$ cat src/rtl/div_sigcalc_seq.sv
// Sequential radix-2 restoring significand divider with start/done handshake.
// Optional DIV_SEQ_EARLY_TERM_EN: finish as soon as the partial remainder is zero.
module div_sigcalc_seq #(
    parameter int sig_width = 23
) (
    input  logic                 clk,
    input  logic                 resetn,
    input  logic                 start,
    input  logic [sig_width:0]   x,
    input  logic [sig_width:0]   d,
    output logic                 busy,
    output logic                 done,
    output logic [sig_width:0]   quotient,
    output logic                 guard_bit,
    output logic                 round_bit,
    output logic                 sticky_bit,
    output logic                 count
);
    localparam int N  = sig_width + 3;
    localparam int RW = sig_width + 2;
    localparam int CW = $clog2(N + 1);

    typedef enum logic [1:0] {IDLE, ITER, DONE} state_t;

    state_t               state, state_nxt;
    logic [sig_width:0]   d_r;
    logic                 count_r;
    logic [RW-1:0]        rem;
    logic [N-1:0]         q;
    logic [CW-1:0]        cnt;

    logic                 accept;
    logic                 ge;
    logic                 last;
    logic [RW-1:0]        rem_sub;
    logic [N-1:0]         q_step;
    logic [N-1:0]         q_fin;

    assign accept = (state != ITER) && start;

    always_comb begin
        ge      = rem >= {1'b0, d_r};
        rem_sub = ge ? (rem - {1'b0, d_r}) : rem;
        q_step  = {q[N-2:0], ge};
`ifdef DIV_SEQ_EARLY_TERM_EN
        // A zero remainder means every remaining quotient bit is zero.
        last  = (cnt == CW'(1)) || (rem_sub == '0);
        q_fin = q_step << (cnt - CW'(1));
`else
        last  = (cnt == CW'(1));
        q_fin = q_step;
`endif
    end

    always_ff @(posedge clk or negedge resetn) begin
        if (!resetn) state <= IDLE;
        else         state <= state_nxt;
    end

    always_comb begin
        state_nxt = state;
        case (state)
            IDLE:    if (start) state_nxt = ITER;
            ITER:    if (last)  state_nxt = DONE;
            DONE:    state_nxt = start ? ITER : IDLE;
            default: state_nxt = IDLE;
        endcase
    end

    always_comb begin
        busy = (state == ITER);
        done = (state == DONE);
    end

    always_ff @(posedge clk or negedge resetn) begin
        if (!resetn) begin
            d_r        <= '0;
            count_r    <= 1'b0;
            rem        <= '0;
            q          <= '0;
            cnt        <= '0;
            quotient   <= '0;
            guard_bit  <= 1'b0;
            round_bit  <= 1'b0;
            sticky_bit <= 1'b0;
            count      <= 1'b0;
        end else if (accept) begin
            d_r     <= d;
            count_r <= (x < d);
            // Pre-shift the dividend when x < d so the quotient MSB lands at 1.
            rem     <= (x < d) ? {x, 1'b0} : {1'b0, x};
            q       <= '0;
            cnt     <= CW'(N);
        end else if (state == ITER) begin
            q   <= q_step;
            rem <= {rem_sub[RW-2:0], 1'b0};
            cnt <= cnt - CW'(1);
            if (last) begin
                quotient   <= q_fin[N-1:2];
                guard_bit  <= q_fin[1];
                round_bit  <= q_fin[0];
                sticky_bit <= (rem_sub != '0);
                count      <= count_r;
            end
        end
    end
endmodule

$ cat config.mk
export PLATFORM = asap7
export DESIGN_NAME = div_sigcalc_seq
export DESIGN_NICKNAME = d
export VERILOG_FILES = /design/src/rtl/div_sigcalc_seq.sv
export SDC_FILE = /design/constraint.sdc
export NUM_CORES = 1
export LEC_CHECK = 0
export BUFFER_PORTS_ARGS = -buffer_cell BUFx4_ASAP7_75t_R
export CELL_PAD_IN_SITES_DETAIL_PLACEMENT = 1
export CELL_PAD_IN_SITES_GLOBAL_PLACEMENT = 1
export CORE_MARGIN = 1.2
export CORE_UTILIZATION = 49
export CORNER = TC
export DETAILED_ROUTE_END_ITERATION = 8
export PLACE_DENSITY = 0.9
export SETUP_SLACK_MARGIN = 30.0
export SYNTH_ARGS = -nofsm -noshare
export SYNTH_HDL_FRONTEND = slang
export SYNTH_SLANG_ARGS = --single-unit
$ cat constraint.sdc
# times in ps, capacitances in fF
create_clock -name clk -period 588 [get_ports clk]
set_input_delay 88.2 -clock clk [delete_from_list [all_inputs] [get_ports clk]]
set_output_delay 88.2 -clock clk [all_outputs]
set_load 1 [all_outputs]
==> results of run 1 <==
## layer usage
layer	track usage, %	share of wire, %	vias up
M2	23.5	37	4905
M4	1.67	8.9	61
M5	2.64	2.8	0
M6	0	0	0
M1	-	-	3153
M3	20.7	51	481
M7	0	0	-
## Yosys cell counts, drive strengths merged (4+ instances only)
| master | number | area (µm²) |
|---|---|---|
| AND2 | 63 | 5.63 |
| AND3 | 13 | 1.14 |
| AND4 | 8 | 0.816 |
| AO21 | 63 | 5.53 |
| AO22 | 11 | 1.44 |
| AO221 | 26 | 3.79 |
| AO222 | 4 | 0.700 |
| AO32 | 5 | 0.583 |
| AOI21 | 5 | 0.583 |
| AOI22 | 6 | 0.875 |
| BUF | 42 | 3.35 |
| DFFASRHQN | 110 | 41.7 |
| INV | 110 | 4.84 |
| MAJ | 21 | 2.76 |
| NAND2 | 52 | 4.55 |
| NOR2 | 33 | 2.89 |
| NOR3 | 4 | 0.642 |
| OA21 | 47 | 4.80 |
| OA211 | 33 | 3.85 |
| OA31 | 5 | 1.09 |
| OAI21 | 28 | 3.27 |
| OR2 | 18 | 1.57 |
| OR3 | 46 | 4.02 |
| OR4 | 4 | 0.408 |
| XNOR2 | 52 | 8.46 |
| XOR2 | 13 | 2.08 |
## stage by stage
| step | instances | cell area [µm²] | util [%] | power (µW) | hold slack, ps |
|---|---|---|---|---|---|
| 3_3_place_gp | 1119 | 129 | 56.1 | 1810 | 60.3 |
| 3_5_place_dp | 1119 | 129 | 56.1 | 1820 | 60.8 |
| 5_1_grt | 1151 | 133 | 57.9 | 2060 | 34.9 |
| 4_1_cts | 1135 | 132 | 57.3 | 1960 | 37.0 |
| 2_1_floorplan | 952 | 120 | - | 1630 | 57.6 |
| 6_report | 1151 | 133 | 57.9 | 1990 | 29.6 |
## registers in the layout, indices dropped and copies added, names as in the netlist
| name | cells |
|---|---|
| q | 25 |
| rem | 25 |
| d_r | 24 |
| quotient | 24 |
| cnt | 5 |
| state | 2 |
| count | 1 |
| count_r | 1 |
| guard_bit | 1 |
| round_bit | 1 |
| sticky_bit | 1 |
## report_power, final
| group | switching (µW) | total (µW) | internal (µW) |
|---|---|---|---|
| clock | 91.3 | 130 | 38.9 |
| sequential | 110 | 485 | 375 |
| combinational | 612 | 1380 | 766 |
| total | 814 | 1990 | 1180 |
## worst register-to-register path: cells and delay by family, from the launching register on
kind	cells	stage delay, ps
buffers and inverters	1	38
AO/OA/AOI/OAI	4	126
flip-flops	1	79
XOR/XNOR	2	71
AND/OR/NAND/NOR	6	223
## cell type report
| type | instances | area (µm²) | area share (%) |
|---|---|---|---|
| multi-input cells | 580 | 64.9 | 48.7 |
| flip-flops and latches | 110 | 41.7 | 31.3 |
| repair buffers | 113 | 11.2 | 8.37 |
| inverters | 110 | 4.87 | 3.65 |
| tie cells | 110 | 4.81 | 3.61 |
| well taps | 112 | 3.27 | 2.45 |
| clock inverters | 7 | 1.72 | 1.29 |
| clock buffers | 9 | 0.919 | 0.689 |
## worst max-delay path by stage
stage / start / end / slack, ps
2_1_floorplan: d_r[0] / sticky_bit / 83
3_3_place_gp: d_r[17] / sticky_bit / 47
3_5_place_dp: d_r[17] / sticky_bit / 40
4_1_cts: d_r[21] / sticky_bit / 35
5_1_grt: rem[6] / sticky_bit / 37
6_report: d_r[14] / sticky_bit / 47
## cells by family (layout without fill, tap and decap cells)
group / after synthesis / after routing / synth area share, %
flops: 110 / 110 / 36.3
xor+xnor: 65 / 65 / 9.18
buf+inv: 152 / 239 / 7.14
other cells: 1 / 110 / 0.0381
fa+ha+maj: 22 / 22 / 2.58
simple gates: 248 / 248 / 19.7
compound gates: 245 / 245 / 25.1
## what timing repair did
action                     4_1_cts  5_1_grt
gates resized for setup          0        1
hold buffers                     0        0
setup buffers                    0       16
setup endpoints to repair        0        1
==> flow_summary.ini, run 1 <==
[sta]
timing.final.ws_setup_ps = 47.1
tns_ps = 0
period_share_pct = 92.0
slew_headroom_pct = 8.72
final-max-slew-violation-count = 0
hold_violations = 0
worst_slew_pin_slew_ps = 292
min_period_ps = 541
fin_skew_ps = 7.16
setup_violations = 0
fmax_mhz = 1850
grt_setup_unrepaired = no

[clock_tree]
cts_sinks = 110
clk_pin_slew_ps = 38
cts_buffers = 9
ctsHtreeMaxLevel = 3
cts_tree = built
cts_root_buffer = BUFx4
clock_path_buffers = 2
clk_latency_ps = 72

[yosys]
yosysSeqAreaShare_pct = 36.3
syn_area_per_cell_um2 = 0.136
synthFlopType = DFFASRHQNx1
yosysWarnings = 1
synth_cell_types = 44
synth_cells = 843
synth_area_um2 = 115
synth-seq-cells = 110
synth-async-reset-ratio_pct = 100

[grt]
grt_max_degree = 81
grt_pass1_wl_mm = 4.13
grt_pass1_vias = 7902
grt_usage_pct = 9.97
overflow = 0

[worst_setup_path]
regToRegStartpoint = d_r[14]
r2r_end = sticky_bit
r2r_cells = 13
slowest_delay_ps = 79
timing.critical_path.cells = XNOR2x2, AND2x2, AND3x1, OA211x2, AO21x2, OR3x2, BUFx3, AND2x2, XNOR2x2, AO21x1, OR5x1, OR5x1, OA22x2
cp.depth = 13
worstSetupStartpointType = flip-flop
path_class = reg2reg
path_max_fanout = 15
end_kind = flip-flop
rrSetupSlack_ps = 47
slowest_stage = DFFASRHQNx1
required_ps = 654
cp_num_buf_inv = 1
path_delay_family = simple AND/OR/NAND/NOR gates
critPathArrivalTime_ps = 607

[route]
ant_nets = 0
post_drt_via_cell_ratio = 7.47
wl_m4_um = 238
drtIter0Drc = 252
drc_errors = 0
avgRoutedWirePerCell_um = 2.33
wirelength_mm = 2.68
m2_length_mm = 1.00
dr.pass1.iters = 4
wl_m3_mm = 1.36
vias = 8600

[die]
dieWidth_um = 17.7
die_y_um = 17.7
initial_core_util_pct = 49.9
die_area_um2 = 314
io_pins = 81
core_um2 = 230
row_count = 56

[status]
status = finished clean

[flow_run]
maxCapViolations = 0

[layout]
layout_common_cells = DFFASRHQNx1 (110), TIEHIx1 (110), INVx1 (106)
antenna_cells = 0
drive_above_1_share_pct = 37.7
nNetsFinal = 1086
nFillCells = 1690
area.growth.synth_to_final_pct = 16.1

[power_and_ir_drop]
leakagePower_uw = 0.0937
ir_drop_mv = 4.81
p_per_area_nw_per_um2 = 14900

[place]
hpwl_mm = 1.95
gp_congestion = 0.582
io_buffers = 80
place_ws_ps = 39.9

[min_path]
hp-class = in2async
Power figures use the tool's default switching activity.
==> run 2, diff against run 1 <==
--- a/config.mk
+++ b/config.mk
@@ -9,10 +9,10 @@
 export CELL_PAD_IN_SITES_DETAIL_PLACEMENT = 1
 export CELL_PAD_IN_SITES_GLOBAL_PLACEMENT = 1
 export CORE_MARGIN = 1.2
-export CORE_UTILIZATION = 49
+export CORE_UTILIZATION = 53
 export CORNER = TC
 export DETAILED_ROUTE_END_ITERATION = 8
-export PLACE_DENSITY = 0.9
+export PLACE_DENSITY = 0.95
 export SETUP_SLACK_MARGIN = 30.0
 export SYNTH_ARGS = -nofsm -noshare
 export SYNTH_HDL_FRONTEND = slang
==> constraint.sdc (replaced) <==
# times in ps, capacitances in fF
create_clock -name clk -period 645 [get_ports clk]
set_input_delay 96.75 -clock clk [delete_from_list [all_inputs] [get_ports clk]]
set_output_delay 96.75 -clock clk [all_outputs]
set_load 1 [all_outputs]
==> flow_summary.ini, run 2 (synthesized netlist as in run 1, its figures left out) <==
[die]
die_area_um2 = 293
row_count = 53
initial_core_util_pct = 54.8
dieWidth_um = 17.1
core_um2 = 209
io_pins = 81
die_y_um = 17.1

[clock_tree]
clk_pin_slew_ps = 33
clk_latency_ps = 70
cts_buffers = 9
cts_setup_buffers = 0
cts_root_buffer = BUFx4
post_cts_resized = 0
cts_sinks = 110
ctsHtreeMaxLevel = 3
cts_tree = built
cts_hold_buffers = 0
clock_path_buffers = 2

[route]
drtIter0Drc = 287
post_drt_via_cell_ratio = 7.67
dr.pass1.iters = 4
wirelength_mm = 2.62
drc_errors = 0
avgRoutedWirePerCell_um = 2.35
m2_length_um = 900
wl_m3_mm = 1.37
dr.max_layer_used = M5
wl_m4_um = 287
ant_nets = 0
vias = 8570

[worst_setup_path]
r2r_end = sticky_bit
critPathCapture = sticky_bit
crit_start = d_r[19]
rrSetupSlack_ps = 70
path_class = reg2reg
path_max_fanout = 15
regToRegStartpoint = d_r[19]
r2r_cells = 13
end_kind = flip-flop
critPathArrivalTime_ps = 639
required_ps = 710
worstSetupStartpointType = flip-flop

[min_path]
hp-class = in2async

[layout]
reg.largest.list = q (25), rem (25)
layoutNonFillerInstCount = 1118
nFillCells = 1539
fin_area_um2 = 130
area.growth.synth_to_final_pct = 13.4
drive_above_1_share_pct = 36.0
antenna_cells = 0
utilization_pct = 62.2
nNetsFinal = 1060
layout_common_cells = DFFASRHQNx1 (110), TIEHIx1 (110), INVx1 (106)

[grt]
grt_usage_pct = 10.6
grt_max_degree = 80
overflow = 0
grt_pass1_vias = 8057
grt_pass1_wl_mm = 4.13

[sta]
setup_violations = 0
fmax_mhz = 1740
fin_skew_ps = 5.97
slew_headroom_pct = 27.0
hold_violations = 0
worst_slew_pin_slew_ps = 233
final-max-slew-violation-count = 0
grt_setup_unrepaired = no
min_period_ps = 575
period_share_pct = 89.1
tns_ps = 0

[place]
place_area_um2 = 128
gp_congestion = 0.607
dp.cells = 1103
io_buffers = 80
hpwl_mm = 1.95

[power_and_ir_drop]
intPower_uw = 1050
clock_power_share_pct = 6.1
power_frac_comb_pct = 67.7
power.switching_uw = 717
finalPower_uw = 1770
leakagePower_uw = 0.0903
switching_share_pct = 40.6
ir_drop_mv = 4.45
p_per_area_nw_per_um2 = 13600
seq_power_share_pct = 26.2

[flow_run]
maxCapViolations = 0

[status]
status = finished clean
run 2: cell count changes in the layout (fill, tap and decap cells not counted), sizes merged:
cell     delta
BUF        -25
CKINVDC     -2
run 2: worst min path at each step:
| stage | start | endpoint | slack [ps] | depth (start not counted) |
|---|---|---|---|---|
| after global routing | d[0] | d_r[0] | 46 | 2 |
| after CTS | d[0] | d_r[0] | 47 | 2 |
| after detailed placement | cnt[0] | cnt[0] | 61 | 1 |
| final | resetn | quotient[17] | 45 | 1 |
| after global placement | cnt[0] | cnt[0] | 59 | 1 |
| after floorplan | cnt[0] | cnt[0] | 58 | 1 |
run 2: area by class of cell:
type / count / area (µm²) / area share [%]
multi-input combinational: 580 / 64.9 / 49.8
sequential: 110 / 41.7 / 32.0
timing repair buffer: 87 / 8.84 / 6.78
inverter: 110 / 4.87 / 3.74
tie: 110 / 4.81 / 3.69
tap: 106 / 3.09 / 2.37
clock buffer: 10 / 1.09 / 0.840
clock inverter: 5 / 0.948 / 0.728
run 2: critical path, cell delays in order (launching register included):
cell,delay (ps)
DFFASRHQNx1,94
XNOR2x1,34
AND4x1,42
AND4x1,40
OA211x2,30
AO21x2,27
OR3x1,43
BUFx3,43
AND2x2,27
XNOR2x2,36
OR2x2,23
OR5x1,47
OR5x1,50
OA22x2,28
run 2: per-layer routing:
layer	up-vias	track usage [%]
M3	608	22.8
M7	-	0
M4	68	2.56
M1	3099	-
M6	0	0
M2	4795	24.1
M5	0	2.19
run 2: power groups by stage:
stage	Combinational [µW]	Clock, µW	Sequential, µW
2_1_floorplan	1060	0	430
3_3_place_gp	1170	0	464
3_5_place_dp	1180	0	468
4_1_cts	1190	109	462
5_1_grt	1240	114	469
6_report	1200	108	462
run 2: stage by stage:
step | hold WS [ps] | setup slack [ps]
finish | 45.4 | 70.2
global route | 46.0 | 61.0
CTS | 47.3 | 76.1
detailed placement | 60.6 | 89.3
global placement | 59.3 | 99.9
floorplan | 57.6 | 140
==> run 3, diff against run 2 <==
--- a/config.mk
+++ b/config.mk
@@ -9,8 +9,10 @@
 export CELL_PAD_IN_SITES_DETAIL_PLACEMENT = 1
 export CELL_PAD_IN_SITES_GLOBAL_PLACEMENT = 1
 export CORE_MARGIN = 1.2
-export CORE_UTILIZATION = 53
+export CORE_UTILIZATION = 54
 export CORNER = TC
+export CTS_BUF_LIST = BUFx4_ASAP7_75t_R
+export CTS_CLUSTER_SIZE = 12
 export DETAILED_ROUTE_END_ITERATION = 8
 export PLACE_DENSITY = 0.95
 export SETUP_SLACK_MARGIN = 30.0
==> flow_summary.ini, run 3 (synthesized netlist as in run 1, its figures left out) <==
[grt]
grt_max_degree = 81
grt_usage_pct = 11.5
overflow = 0
grt_pass1_vias = 8076
grt_pass1_wl_mm = 4.24

[power_and_ir_drop]
leakagePower_uw = 0.0904
p_per_area_nw_per_um2 = 13600
ir_drop_mv = 4.28

[die]
die_y_um = 17.0
core_um2 = 208
initial_core_util_pct = 55.2
row_count = 53
dieWidth_um = 17.0
die_area_um2 = 288
io_pins = 81

[clock_tree]
cts_setup_buffers = 0
clk_latency_ps = 75
post_cts_resized = 0
ctsHtreeMaxLevel = 3
clock_path_buffers = 2
cts_sinks = 110
clk_pin_slew_ps = 37
cts_hold_buffers = 0
cts_tree = built
cts_buffers = 9
cts_root_buffer = BUFx4

[sta]
grt_setup_unrepaired = no
tns_ps = 0
timing.final.ws_setup_ps = 80.7
worst_slew_pin_slew_ps = 245
fmax_mhz = 1770
min_period_ps = 564
fin_skew_ps = 7.67
hold_violations = 0
period_share_pct = 87.5
setup_violations = 0
final-max-slew-violation-count = 0
slew_headroom_pct = 23.6

[worst_setup_path]
slowest_delay_ps = 92
timing.critical_path.cells = XNOR2x1, AND4x1, AND4x1, OA211x2, AO21x2, OR3x1, BUFx3, AND2x2, XNOR2x2, AO21x1, OR5x1, OR5x1, OA22x2
worstSetupStartpointType = flip-flop
required_ps = 713
path_class = reg2reg
critPathArrivalTime_ps = 632
end_kind = flip-flop
regToRegStartpoint = d_r[20]
path_delay_family = simple AND/OR/NAND/NOR gates
crit_start = d_r[20]
slowest_stage = DFFASRHQNx1
path_max_fanout = 14
cp_num_buf_inv = 1

[place]
dp.cells = 1103
gp_congestion = 0.618
io_buffers = 80
place_ws_ps = 92.4
hpwl_mm = 1.96

[min_path]
hp-class = in2reg
holdCritStartpoint = d[0]

[status]
status = finished clean

[route]
drc_errors = 0
avgRoutedWirePerCell_um = 2.42
vias = 8535
wirelength_mm = 2.70
post_drt_via_cell_ratio = 7.63
dr.pass1.iters = 3
ant_nets = 0
drtIter0Drc = 287

[layout]
reg.largest.list = q (25), rem (25)
layoutNonFillerInstCount = 1119
antenna_cells = 0
nNetsFinal = 1060
drive_above_1_share_pct = 36.0
layout_common_cells = DFFASRHQNx1 (110), TIEHIx1 (110), INVx1 (106)
area.growth.synth_to_final_pct = 14.0

[flow_run]
maxCapViolations = 0
run 3: layout make-up:
type	instances	area (µm²)
clock buffers	9	0.919
tie cells	110	4.81
well taps	106	3.09
multi-input cells	580	64.9
fillers	1561	77.0
clock inverters	7	1.85
flip-flops and latches	110	41.7
repair buffers	87	8.78
inverters	110	4.87
run 3: where the power goes:
part / internal [µW] / switching [µW]
combinational: 669 / 528
clock: 34.6 / 81.7
sequential: 342 / 120
run 3: worst paths after layout:
| path | endpoint | slack, ps | depth (start not counted) |
|---|---|---|---|
| setup / recovery | sticky_bit | 81 | 13 |
| hold / removal | d_r[0] | 47 | 2 |
| setup reg to reg | sticky_bit | 81 | 13 |
| hold reg to reg | q[21] | 53 | 1 |
| max in group asynchronous | q[20] | 430 | 2 |
| min in group asynchronous | d_r[12] | 49 | 1 |
run 3: worst register-to-register path, stage delays in order (launching register included):
cell	delay, ps
DFFASRHQNx1	92
XNOR2x1	35
AND4x1	42
AND4x1	41
OA211x2	31
AO21x2	26
OR3x1	45
BUFx3	44
AND2x2	27
XNOR2x2	36
AO21x1	22
OR5x1	46
OR5x1	47
OA22x2	27
run 3: layer usage:
layer / global-route usage (%) / up-vias / share of wire (%) / wire (µm)
M1: - / 3097 / - / -
M2: 26.4 / 4844 / 35 / 954
M3: 24.5 / 529 / 52 / 1420
M4: 1.90 / 65 / 9.7 / 263
M5: 2.87 / 0 / 2.6 / 71
M6: 0 / 0 / 0 / 0
M7: 0 / - / 0 / 0
run 3: metrics by stage:
step | cell area (µm²) | total power [µW] | util [%] | hold WS (ps)
finish | 131 | 1780 | 63.0 | 46.7
global route | 131 | 1830 | 63.0 | 41.4
CTS | 131 | 1770 | 63.0 | 44.1
detailed placement | 128 | 1650 | 61.6 | 61.0
global placement | 128 | 1630 | 61.6 | 60.7
floorplan | 120 | 1490 | - | 57.6
